<file path="config.mk">
export PLATFORM = asap7
export DESIGN_NAME = dsqw_reg_blk_flat
export DESIGN_NICKNAME = d
export VERILOG_FILES = /design/src/rtl/dsqw_reg_blk_if.sv /design/src/rtl/dsqw_reg_blk.sv /design/src/flat_wrapper.sv
export SDC_FILE = /design/constraint.sdc
export NUM_CORES = 1
export LEC_CHECK = 0
export BUFFER_PORTS_ARGS = -buffer_cell BUFx4_ASAP7_75t_R
export CAP_MARGIN = 10
export CORE_ASPECT_RATIO = 1.1
export CORE_MARGIN = 1
export CORE_UTILIZATION = 30
export CORNER = TC
export CTS_CLUSTER_DIAMETER = 20
export DETAILED_ROUTE_END_ITERATION = 10
export SLEW_MARGIN = 20
export SYNTH_ARGS = -nofsm -noshare
export SYNTH_HDL_FRONTEND = slang
export SYNTH_SLANG_ARGS = --single-unit
export TNS_END_PERCENT = 10
</file>
<file path="constraint.sdc">
# times in ps, capacitances in fF
create_clock -name clk -period 275 [get_ports clk]
set_input_delay 68.75 -clock clk [delete_from_list [all_inputs] [get_ports clk]]
set_output_delay 68.75 -clock clk [all_outputs]
set_load 1 [all_outputs]
</file>
<file path="src/rtl/dsqw_reg_blk_if.sv">
`default_nettype none
// ============================================================================
// Module   : dsqw_reg_blk_if
// Brief    : APB3 bus bundle for the deskew register block.
// Revision : 1.0 - initial release
// ============================================================================
interface dsqw_reg_blk_if #(
    parameter int ADDR_W = 8
);
    logic              psel;
    logic              penable;
    logic              pwrite;
    logic [ADDR_W-1:0] paddr;
    logic [31:0]       pwdata;
    logic [31:0]       prdata;
    logic              pready;
    logic              pslverr;

    modport master (
        output psel, penable, pwrite, paddr, pwdata,
        input  prdata, pready, pslverr
    );

    modport slave (
        input  psel, penable, pwrite, paddr, pwdata,
        output prdata, pready, pslverr
    );
endinterface
`default_nettype wire

</file>
<file path="src/rtl/dsqw_reg_blk.sv">
`default_nettype none
// ============================================================================
// Module   : dsqw_reg_blk
// Brief    : APB3 register block for the deskew core: config, command pulses,
//            status with W1C acks and a saturating completed-job counter.
// Revision : 1.0 - initial release
// ============================================================================
module dsqw_reg_blk #(
    parameter int         ADDR_W  = 8,
    parameter logic [8:0] DIM_RST = 9'd0,
    parameter int         CNT_W   = 16
) (
    input  wire logic     clk,
    input  wire logic     rst_n,
    dsqw_reg_blk_if.slave apb,
    output logic [8:0]    img_dim,
    output logic [16:0]   in_img_start_addr,
    output logic [16:0]   out_img_start_addr,
    output logic          start_dsqw,
    output logic          soft_rst,
    output logic          dsqw_done_ack,
    output logic          err_size_ack,
    output logic          mem_acc_err_ack,
    input  wire logic     dsqw_idle,
    input  wire logic     dsqw_done,
    input  wire logic     err_size,
    input  wire logic     mem_acc_err
);

    localparam logic [1:0] c_ST_IDLE = 2'd0;
    localparam logic [1:0] c_ST_WAIT = 2'd1;
    localparam logic [1:0] c_ST_RESP = 2'd2;

    localparam logic [2:0] c_IDX_CTRL   = 3'd0;
    localparam logic [2:0] c_IDX_STATUS = 3'd1;
    localparam logic [2:0] c_IDX_DIM    = 3'd2;
    localparam logic [2:0] c_IDX_IN     = 3'd3;
    localparam logic [2:0] c_IDX_OUT    = 3'd4;
    localparam logic [2:0] c_IDX_JOB    = 3'd5;

    localparam logic [ADDR_W-1:0] c_MAX_ADDR = ADDR_W'(20);

    logic [1:0]       r_state;
    logic [2:0]       r_idx;
    logic [16:0]      r_wdata;
    logic             r_write;
    logic             r_err;
    logic [31:0]      r_rdata;
    logic [3:0]       r_status;
    logic             r_done_q;
    logic [CNT_W-1:0] r_job_cnt;
    logic [8:0]       r_img_dim;
    logic [16:0]      r_in_addr;
    logic [16:0]      r_out_addr;
    logic             r_start;
    logic             r_soft;
    logic             r_done_ack;
    logic             r_size_ack;
    logic             r_mem_ack;

    logic             w_access;
    logic [2:0]       w_idx;
    logic             w_err;
    logic [31:0]      w_rdata;
    logic             w_commit;
    logic             w_wr_ok;
    logic             w_rise;

    // Decode happens in the access cycle; the response is presented one cycle later.
    always_comb begin
        w_access = (r_state == c_ST_IDLE) && apb.psel && apb.penable;
        w_idx    = apb.paddr[4:2];
        w_err    = (apb.paddr[1:0] != 2'b00) || (apb.paddr > c_MAX_ADDR);
        if (apb.pwrite && !r_status[0]) begin
            case (w_idx)
                c_IDX_DIM, c_IDX_IN, c_IDX_OUT: w_err = 1'b1;
                c_IDX_CTRL: if (apb.pwdata[0] && !apb.pwdata[1]) w_err = 1'b1;
                default: begin end
            endcase
        end
        case (w_idx)
            c_IDX_STATUS: w_rdata = {28'd0, r_status};
            c_IDX_DIM:    w_rdata = {23'd0, r_img_dim};
            c_IDX_IN:     w_rdata = {15'd0, r_in_addr};
            c_IDX_OUT:    w_rdata = {15'd0, r_out_addr};
            c_IDX_JOB:    w_rdata = 32'(r_job_cnt);
            default:      w_rdata = 32'd0;
        endcase
        if (apb.pwrite || w_err) w_rdata = 32'd0;
        w_commit = (r_state == c_ST_WAIT) && apb.psel;
        w_wr_ok  = w_commit && r_write && !r_err;
        w_rise   = dsqw_done && !r_done_q;
    end

    assign apb.pready  = w_commit;
    assign apb.prdata  = w_commit ? r_rdata : 32'd0;
    assign apb.pslverr = w_commit && r_err;

    always_ff @(posedge clk or negedge rst_n) begin
        if (!rst_n) begin
            r_state <= c_ST_IDLE;
            r_idx   <= 3'd0;
            r_wdata <= 17'd0;
            r_write <= 1'b0;
            r_err   <= 1'b0;
            r_rdata <= 32'd0;
        end else begin
            case (r_state)
                c_ST_IDLE: begin
                    if (w_access) begin
                        r_state <= c_ST_WAIT;
                        r_idx   <= w_idx;
                        r_wdata <= apb.pwdata[16:0];
                        r_write <= apb.pwrite;
                        r_err   <= w_err;
                        r_rdata <= w_rdata;
                    end
                end
                // Losing psel here abandons the transfer without any side effect.
                c_ST_WAIT: r_state <= apb.psel ? c_ST_RESP : c_ST_IDLE;
                default:   r_state <= c_ST_IDLE;
            endcase
        end
    end

    always_ff @(posedge clk or negedge rst_n) begin
        if (!rst_n) begin
            r_img_dim  <= DIM_RST;
            r_in_addr  <= 17'd0;
            r_out_addr <= 17'd0;
            r_start    <= 1'b0;
            r_soft     <= 1'b0;
            r_done_ack <= 1'b0;
            r_size_ack <= 1'b0;
            r_mem_ack  <= 1'b0;
        end else begin
            // SOFT_RST wins over START when both are written together.
            r_start    <= w_wr_ok && (r_idx == c_IDX_CTRL) && r_wdata[0] && !r_wdata[1];
            r_soft     <= w_wr_ok && (r_idx == c_IDX_CTRL) && r_wdata[1];
            r_done_ack <= w_wr_ok && (r_idx == c_IDX_STATUS) && r_wdata[1];
            r_size_ack <= w_wr_ok && (r_idx == c_IDX_STATUS) && r_wdata[2];
            r_mem_ack  <= w_wr_ok && (r_idx == c_IDX_STATUS) && r_wdata[3];
            if (w_wr_ok && (r_idx == c_IDX_DIM)) r_img_dim  <= r_wdata[8:0];
            if (w_wr_ok && (r_idx == c_IDX_IN))  r_in_addr  <= r_wdata;
            if (w_wr_ok && (r_idx == c_IDX_OUT)) r_out_addr <= r_wdata;
        end
    end

    always_ff @(posedge clk or negedge rst_n) begin
        if (!rst_n) begin
            r_status  <= 4'd0;
            r_done_q  <= 1'b0;
            r_job_cnt <= '0;
        end else begin
            r_status <= {mem_acc_err, err_size, dsqw_done, dsqw_idle};
            r_done_q <= dsqw_done;
            if (w_wr_ok && (r_idx == c_IDX_JOB)) begin
                r_job_cnt <= w_rise ? CNT_W'(1) : '0;
            end else if (w_rise && (r_job_cnt != {CNT_W{1'b1}})) begin
                r_job_cnt <= r_job_cnt + CNT_W'(1);
            end
        end
    end

    assign img_dim            = r_img_dim;
    assign in_img_start_addr  = r_in_addr;
    assign out_img_start_addr = r_out_addr;
    assign start_dsqw         = r_start;
    assign soft_rst           = r_soft;
    assign dsqw_done_ack      = r_done_ack;
    assign err_size_ack       = r_size_ack;
    assign mem_acc_err_ack    = r_mem_ack;

endmodule
`default_nettype wire

</file>
<file path="src/flat_wrapper.sv">
// flat-port wrapper written by rule: the top's interface ports become plain ports
module dsqw_reg_blk_flat 
#(
    parameter int         ADDR_W  = 8,
    parameter logic [8:0] DIM_RST = 9'd0,
    parameter int         CNT_W   = 16
)
  (clk, rst_n, img_dim, in_img_start_addr, out_img_start_addr, start_dsqw, soft_rst, dsqw_done_ack, err_size_ack, mem_acc_err_ack, dsqw_idle, dsqw_done, err_size, mem_acc_err, apb_psel, apb_penable, apb_pwrite, apb_paddr, apb_pwdata, apb_prdata, apb_pready, apb_pslverr);
  dsqw_reg_blk_if #(.ADDR_W(ADDR_W)) apb_i ();
  input  wire logic clk;
  input  wire logic rst_n;
  output logic [8:0] img_dim;
  output logic [16:0] in_img_start_addr;
  output logic [16:0] out_img_start_addr;
  output logic start_dsqw;
  output logic soft_rst;
  output logic dsqw_done_ack;
  output logic err_size_ack;
  output logic mem_acc_err_ack;
  input  wire logic dsqw_idle;
  input  wire logic dsqw_done;
  input  wire logic err_size;
  input  wire logic mem_acc_err;
  input wire logic [$bits(apb_i.psel)-1:0] apb_psel;
  input wire logic [$bits(apb_i.penable)-1:0] apb_penable;
  input wire logic [$bits(apb_i.pwrite)-1:0] apb_pwrite;
  input wire logic [$bits(apb_i.paddr)-1:0] apb_paddr;
  input wire logic [$bits(apb_i.pwdata)-1:0] apb_pwdata;
  output wire logic [$bits(apb_i.prdata)-1:0] apb_prdata;
  output wire logic [$bits(apb_i.pready)-1:0] apb_pready;
  output wire logic [$bits(apb_i.pslverr)-1:0] apb_pslverr;
  assign apb_i.psel = apb_psel;
  assign apb_i.penable = apb_penable;
  assign apb_i.pwrite = apb_pwrite;
  assign apb_i.paddr = apb_paddr;
  assign apb_i.pwdata = apb_pwdata;
  assign apb_prdata = apb_i.prdata;
  assign apb_pready = apb_i.pready;
  assign apb_pslverr = apb_i.pslverr;
  dsqw_reg_blk #(.ADDR_W(ADDR_W), .DIM_RST(DIM_RST), .CNT_W(CNT_W)) u_core (.clk(clk), .rst_n(rst_n), .apb(apb_i), .img_dim(img_dim), .in_img_start_addr(in_img_start_addr), .out_img_start_addr(out_img_start_addr), .start_dsqw(start_dsqw), .soft_rst(soft_rst), .dsqw_done_ack(dsqw_done_ack), .err_size_ack(err_size_ack), .mem_acc_err_ack(mem_acc_err_ack), .dsqw_idle(dsqw_idle), .dsqw_done(dsqw_done), .err_size(err_size), .mem_acc_err(mem_acc_err));
endmodule
</file>
==> reports/qor.csv, run 1 <==
stage;metric;value;unit
outcome;status;complete, but fails checks;
outcome;violations;negative setup slack;
cts;clk_latency;68;ps
timing;post-route-worst-setup-slack;-38.36;ps
drt;wirelength;1.817;mm
drt;drtPass1Iterations;4;
logic_synthesis;count_of_cell_types_in_the_netlist;31;
placement;hpwlAfterDp;1.403;mm
timing;grt_setup_unrepaired;true;
timing;maxSlewViolCount;0;
placement;gpl.final_weighted_congestion;0.5492;
logic_synthesis;synth.yosys.seq_area_share;51.42;%
timing;finalCriticalPeriod;313.4;ps
power;p_int;0.7429;mW
critical_path;crit_type;reg2out;
timing;setup_viol_count_final;25;
power;power.clock.fraction;28.2;%
drt;detailedRoute.firstIterationViolations;150;
drt;route.m3.wl;860;um
logic_synthesis;ys_dominant_reg_cell;DFFASRHQNx1_ASAP7_75t_R;
placement;placed_cell_area;102.5;sq um
cts;deepest_clock_path_buffer_count;2;
drt;m2_wirelength;753;um
timing;setup-tns-final;-684.5;ps
drt;route.detailed.vias_per_inst;6.115;
floorplan;placeableCoreArea;264.5;sq um
floorplan;floorplan.io_pins;131;
finish;synthToLayoutAreaGrowth;32.10;%
logic_synthesis;syn_avg_cell_area;0.1474;sq um
logic_synthesis;ys_seq_elements;109;
finish;diodes;0;
cts;clock_transition_at_the_registers_of_the_reported_paths;29;ps
global_route;first_global_vias;5307;
power;power_switching;0.3538;mW
timing;max_freq;3191;MHz
timing;tightest_slew;197.5;ps
global_route;pin_count_of_the_biggest_net_entering_global_routing;109;
floorplan;die_height;19.16;um
critical_path;ff2ff_path_depth;6;
drt;m4WireLength;128;um
power;power_switching_share;32.26;%
critical_path;worst-path-max-fanout;5;
logic_synthesis;netlist_area;80.35;sq um
power;ir_drop;0.003971;V
floorplan;std_cell_rows;63;
floorplan;start_util;30.37;%
global_route;grt_pass1_wl;2.801;mm
finish;final_layout_size_suffix_gt1_share;36.95;%
placement;io_buffers;100;
timing;hold_violations;0;
timing;finalClockSkew;5.192;ps
critical_path;critPathLaunchType;register;
power;power_frac_comb;31.0;%
finish;fin_area;106.1;sq um
logic_synthesis;synth-warning-count;1;
drt;wl_per_cell;1.960;um
timing;layout_worst_path_cycle_share;113.9;%
timing;slew_headroom;38.30;%
power;power.static_leakage;91.70;nW
finish;layout.nets;845;
power;pwr_density_cell;10330;nW/um^2
global_route;grtUsageTotal;6.657;%
critical_path;end_kind;output pin;
floorplan;fp.dieArea;337.4;sq um
cts;clock_tree_from_tritoncts;built;
floorplan;die-width;17.60;um
run;cap_viol_max_count;0;
logic_synthesis;syn_inst;545;
drt;detail-route-antenna-nets;0;
finish;n_fill_cell;1405;
cts;clock_tree.htree_level_count;3;
drt;route.vias.total;5669;
worst_hold_path;hold_class;in2async;
critical_path;timing.critical_path.arrival;245;ps
logic_synthesis;fraction_of_synthesis_flops_using_an_asynchronous_set_or_reset_pin;100.0;%
cts;root_buffer;BUFx4_ASAP7_75t_R;
power;part_of_the_total_power_dissipated_in_sequential_elements;40.8;%
cts;number_of_buffers_inserted_during_clock_tree_synthesis;9;
critical_path;endpoint_required_time_on_the_critical_path;206;ps
cts;cts_setup_buffers;0;
global_route;grt_overflow_total;0;
power;total_power;1.097;mW
cts;clock-sinks;109;
finish;final_core_utilization;40.12;%
finish;count_of_placed_standard_cells_in_the_final_layout_fillers_left_out;927;
placement;dp.cells;906;
drt;drc;0;
-- cells in the mapped netlist, drive strengths merged, types with 2 or more instances --
cell / n / area (sq um)
OA22: 15 / 2.187
NOR3: 3 / 0.4811
OR2: 7 / 0.6124
AOI21: 11 / 1.283
AND4: 3 / 0.3062
INV: 68 / 2.989
AND2: 30 / 2.683
XNOR2: 3 / 0.4811
OAI22: 17 / 2.479
OR4: 12 / 1.225
OR3: 24 / 2.100
AO21: 40 / 3.499
DFFASRHQN: 109 / 41.32
NAND2: 44 / 3.849
OA21: 42 / 4.287
AND5: 3 / 0.5249
OA211: 11 / 1.283
AND3: 5 / 0.4374
OR5: 2 / 0.2333
NOR2: 39 / 3.412
OAI21: 5 / 0.5832
BUF: 46 / 3.368
XOR2: 2 / 0.3208
-- power groups by stage --
| stage | clock, mW | combinational (mW) | sequential (mW) |
|---|---|---|---|
| after floorplan | 0 | 0.213 | 0.465 |
| after global placement | 0 | 0.335 | 0.458 |
| after detailed placement | 0 | 0.337 | 0.458 |
| after CTS | 0.313 | 0.340 | 0.447 |
| after global routing | 0.328 | 0.358 | 0.451 |
| final | 0.309 | 0.340 | 0.447 |
-- cells in the final DEF (no fill, tap or decap), drive strengths merged --
master / count
BUF: 180
OR5: 2
AOI211: 1
OAI21: 5
NAND2: 44
NOR3: 3
TIELO: 15
OR3: 24
AOI21: 11
OR4: 12
XNOR2: 3
XOR2: 2
AND3: 5
OR2: 7
AND4: 3
AND2: 30
TIEHI: 109
NOR2: 39
AND5: 3
AO21: 40
DFFASRHQN: 109
OA22: 15
OA211: 11
OA33: 1
OAI22: 17
OA21: 42
INV: 68
-- timing repair --
item                       in CTS  in global routing
setup endpoints to repair      26                 28
hold buffers                    1                  3
pin swaps                       4                  4
resized for setup              29                  0
cloned                          1                  0
hold endpoints to repair        1                  3
-- cells by family (layout without fill, tap and decap cells) --
logic type | Yosys count | count (layout) | synth area share (%)
simple gates | 172 | 172 | 19.74
flops | 109 | 109 | 51.42
compound gates | 143 | 143 | 19.81
other cells | 2 | 124 | 0.1089
buf+inv | 114 | 248 | 7.911
xor+xnor | 5 | 5 | 0.9980
-- per-layer routing --
| layer | global-route usage, % | share of wire [%] |
|---|---|---|
| M3 | 12.73 | 47 |
| M4 | 2.010 | 7.0 |
| M7 | 0 | 0 |
| M6 | 0 | 0 |
| M5 | 2.134 | 4.1 |
| M2 | 15.88 | 41 |
-- through the flow --
stage | setup slack [ps] | hold slack [ps]
2_1_floorplan | -24.54 | 47.59
3_3_place_gp | -13.51 | 58.92
3_5_place_dp | -14.76 | 59.19
4_1_cts | -43.06 | 1.664
5_1_grt | -50.75 | 1.448
6_report | -38.36 | 6.053
-- critical path, cell delays in order, from the launching register on --
cell and delay [ps]:
DFFASRHQNx1_ASAP7_75t_R 63, NAND2x1_ASAP7_75t_R 22, OR2x6_ASAP7_75t_R 33, INVx3_ASAP7_75t_R 13, AND2x2_ASAP7_75t_R 21, BUFx4_ASAP7_75t_R 25
-- area by class of cell --
cell class / count / area (sq um) / share of cell area, %
Sequential cell: 109 / 41.32 / 38.93
Tap cell: 126 / 3.674 / 3.462
Inverter: 68 / 3.018 / 2.843
Timing Repair Buffer: 164 / 17.63 / 16.61
Multi-Input combinational cell: 320 / 32.79 / 30.89
Clock buffer: 16 / 2.289 / 2.157
Tie cell: 124 / 5.424 / 5.110
-- sequential cells by signal (all words and copies together) (netlist names), 2 cells and up --
signal	cells
u_core.in_img_start_addr	17
u_core.out_img_start_addr	17
u_core.r_rdata	17
u_core.r_wdata	17
u_core.r_job_cnt	16
u_core.img_dim	9
u_core.r_status	4
u_core.r_idx	3
u_core.r_state	2
-- path summary, 6_finish.rpt --
check                                    startpoint                   to  slack [ps]
min in group clk                          dsqw_done   u_core.r_status[1]           8
max in group asynchronous                     rst_n   u_core.r_wdata[13]         166
worst max register to register  u_core.r_job_cnt[2]  u_core.r_job_cnt[2]         -12
worst min register to register   u_core.r_rdata[13]   u_core.r_rdata[13]          57
worst min-delay path                          rst_n    u_core.r_state[1]           6
worst max-delay path              u_core.r_state[1]          apb_pslverr         -38
(Power assumes the default switching activity.)
==> run 2, diff against run 1 <==
--- a/config.mk
+++ b/config.mk
@@ -9,10 +9,11 @@
 export CAP_MARGIN = 10
 export CORE_ASPECT_RATIO = 1.1
 export CORE_MARGIN = 1
-export CORE_UTILIZATION = 30
+export CORE_UTILIZATION = 40
 export CORNER = TC
 export CTS_CLUSTER_DIAMETER = 20
 export DETAILED_ROUTE_END_ITERATION = 10
+export PLACE_DENSITY = 0.65
 export SLEW_MARGIN = 20
 export SYNTH_ARGS = -nofsm -noshare
 export SYNTH_HDL_FRONTEND = slang
==> constraint.sdc (replaced) <==
# times in ps, capacitances in fF
create_clock -name clk -period 275 [get_ports clk]
set_input_delay 68.75 -clock clk [delete_from_list [all_inputs] [get_ports clk]]
set_output_delay 68.75 -clock clk [all_outputs]
set_load 5 [all_outputs]
==> run 2 against run 1 <==
The flow still finishes with violations (negative setup slack). First-iteration DRC count rose by 1.3%. Sequential power hardly changed. Count of clock-buffer cells in the layout shrank 3. Largest cell class unchanged. Largest power group unchanged. Clock skew grew 0.53 ps. Global-route usage grew 1.7 points. Highest routed layer unchanged. Utilization grew 14 points. Sequential cell count did not move. Non-clock buffer count grew 2.
==> reports/qor.csv, run 2 (synthesis gave the netlist of run 1 again) <==
stage;metric;value;unit
timing;finalClockSkew;5.726;ps
drt;detailedRoute.firstIterationViolations;152;
critical_path;critPathLaunchType;register;
drt;m4WireLength;145;um
critical_path;worstPathBufferInverterCount;2;
outcome;status;complete, but fails checks;
critical_path;endpoint_required_time_on_the_critical_path;206;ps
floorplan;std_cell_rows;54;
cts;number_of_buffers_inserted_during_clock_tree_synthesis;9;
timing;setup_viol_count_final;45;
global_route;grt_overflow_total;0;
critical_path;critical_path.max_stage_delay;62;ps
outcome;violations;negative setup slack;
worst_hold_path;hold_path_end;u_core.r_status[1];
drt;drtPass1Iterations;3;
critical_path;timing.critical_path.max_delay_family;simple AND/OR/NAND/NOR gates;
power;pwr_density_cell;10050;nW/um^2
worst_hold_path;hold_start;dsqw_done;
global_route;grt_pass1_wl;2.771;mm
critical_path;reg2reg_to;u_core.r_job_cnt[2];
timing;finalCriticalPeriod;310.7;ps
drt;wirelength;1.801;mm
finish;final_layout_size_suffix_gt1_share;37.16;%
floorplan;die-width;15.51;um
cts;root_buffer;BUFx4_ASAP7_75t_R;
cts;clock_tree_from_tritoncts;built;
timing;grt_setup_unrepaired;true;
finish;synthToLayoutAreaGrowth;32.26;%
timing;setup-tns-final;-822.4;ps
worst_hold_path;cell_depth_of_the_worst_hold_path;1;
timing;max_freq;3219;MHz
global_route;pin_count_of_the_biggest_net_entering_global_routing;42;
critical_path;end_kind;output pin;
cts;clock-sinks;109;
critical_path;timing.critical_path.arrival;242;ps
finish;final_core_utilization;54.21;%
drt;drc;0;
cts;clock_tree.htree_level_count;3;
finish;mostFrequentLayoutCells;DFFASRHQNx1_ASAP7_75t_R, TIEHIx1_ASAP7_75t_R, BUFx4_ASAP7_75t_R, INVx1_ASAP7_75t_R;
drt;route.detailed.vias_per_inst;6.455;
finish;layout.nets;847;
critical_path;worst_r2r_startpoint;u_core.r_job_cnt[0];
timing;hold_violations;0;
cts;deepest_clock_path_buffer_count;2;
drt;m2_wirelength;689;um
drt;route.m3.wl;887;um
worst_hold_path;hold_class;in2reg;
cts;clk_latency;68;ps
power;ir_drop;0.003753;V
timing;post-route-worst-setup-slack;-35.65;ps
critical_path;crit_type;reg2out;
global_route;first_global_vias;5453;
critical_path;worstPathCellList;NAND2x1 > OR2x6 > BUFx12f > NOR2x1 > BUFx6f;
critical_path;worst-path-max-fanout;5;
floorplan;floorplan.io_pins;131;
timing;maxSlewViolCount;0;
timing;tightest_slew;133.7;ps
placement;hpwlAfterDp;1.386;mm
floorplan;die_height;16.86;um
cts;clock_transition_at_the_registers_of_the_reported_paths;30;ps
placement;gpl.final_weighted_congestion;0.5647;
finish;diodes;0;
floorplan;fp.dieArea;261.6;sq um
critical_path;reg2reg_slack;-16;ps
timing;layout_worst_path_cycle_share;113.0;%
timing;slew_headroom;58.20;%
drt;route.vias.total;5874;
global_route;grtUsageTotal;8.353;%
drt;wl_per_cell;1.979;um
power;power.static_leakage;94.64;nW
floorplan;placeableCoreArea;196.0;sq um
critical_path;worst_path_max_delay_cell;DFFASRHQNx1_ASAP7_75t_R;
drt;detail-route-antenna-nets;0;
critical_path;ff2ff_path_depth;6;
floorplan;start_util;40.99;%
run;cap_viol_max_count;0;
drt;dr.max_layer_used;M5;
placement;io_buffers;100;
==> run 2: cell count changes in the layout (fill, tap and decap cells not counted), sizes merged <==
| cell | change |
|---|---|
| INV | +2 |
| BUF | -1 |
==> run 2: layer usage <==
metal	track usage (%)	up-vias
M1	-	2170
M2	19.13	3271
M3	16.62	341
M4	2.001	92
M5	3.228	0
M6	0	0
M7	0	-
==> run 2: metrics by stage <==
step	area [sq um]	instances	setup WS [ps]	power, mW	hold WS, ps
2_1_floorplan	85.76	667	-24.54	0.6914	47.59
3_3_place_gp	102.0	889	-10.46	0.7996	58.90
3_5_place_dp	102.0	889	-12.00	0.8034	59.31
4_1_cts	105.6	907	-38.64	1.067	2.539
5_1_grt	106.3	910	-46.73	1.102	1.008
6_report	106.3	910	-35.65	1.068	6.395
==> run 2: final cells by class <==
class	count	area (sq um)
Fill cell	1090	89.77
Sequential cell	109	41.32
Multi-Input combinational cell	320	32.92
Timing Repair Buffer	166	18.59
Tie cell	124	5.424
Tap cell	108	3.149
Inverter	68	3.033
Clock buffer	13	1.677
Clock inverter	2	0.1604
==> run 2: worst max path at each step <==
stage | start | end | slack (ps) | cells past startpoint
floorplan | u_core.r_job_cnt[8] | u_core.r_job_cnt[13] | -25 | 5
global placement | apb_psel | u_core.img_dim[8] | -10 | 7
detailed placement | apb_psel | u_core.img_dim[7] | -12 | 7
CTS | u_core.r_state[1] | apb_prdata[12] | -39 | 5
global route | u_core.r_state[1] | apb_prdata[15] | -47 | 5
finish | u_core.r_state[1] | apb_prdata[12] | -36 | 5
==> run 2: timing repair <==
| action | CTS | global route |
|---|---|---|
| hold buffers | 0 | 2 |
| setup buffers | 2 | 1 |
| pin swaps | 11 | 5 |
| endpoints found under the hold margin | 0 | 2 |
| endpoints found under the setup margin | 29 | 64 |
| resized for setup | 49 | 7 |
| cloned | 1 | 0 |
==> run 2: power by group <==
| part | switching (mW) | internal, mW | leakage, nW |
|---|---|---|---|
| clock | 0.149 | 0.117 | 2.34 |
| combinational | 0.174 | 0.180 | 74.6 |
| sequential | 0.0464 | 0.401 | 17.7 |
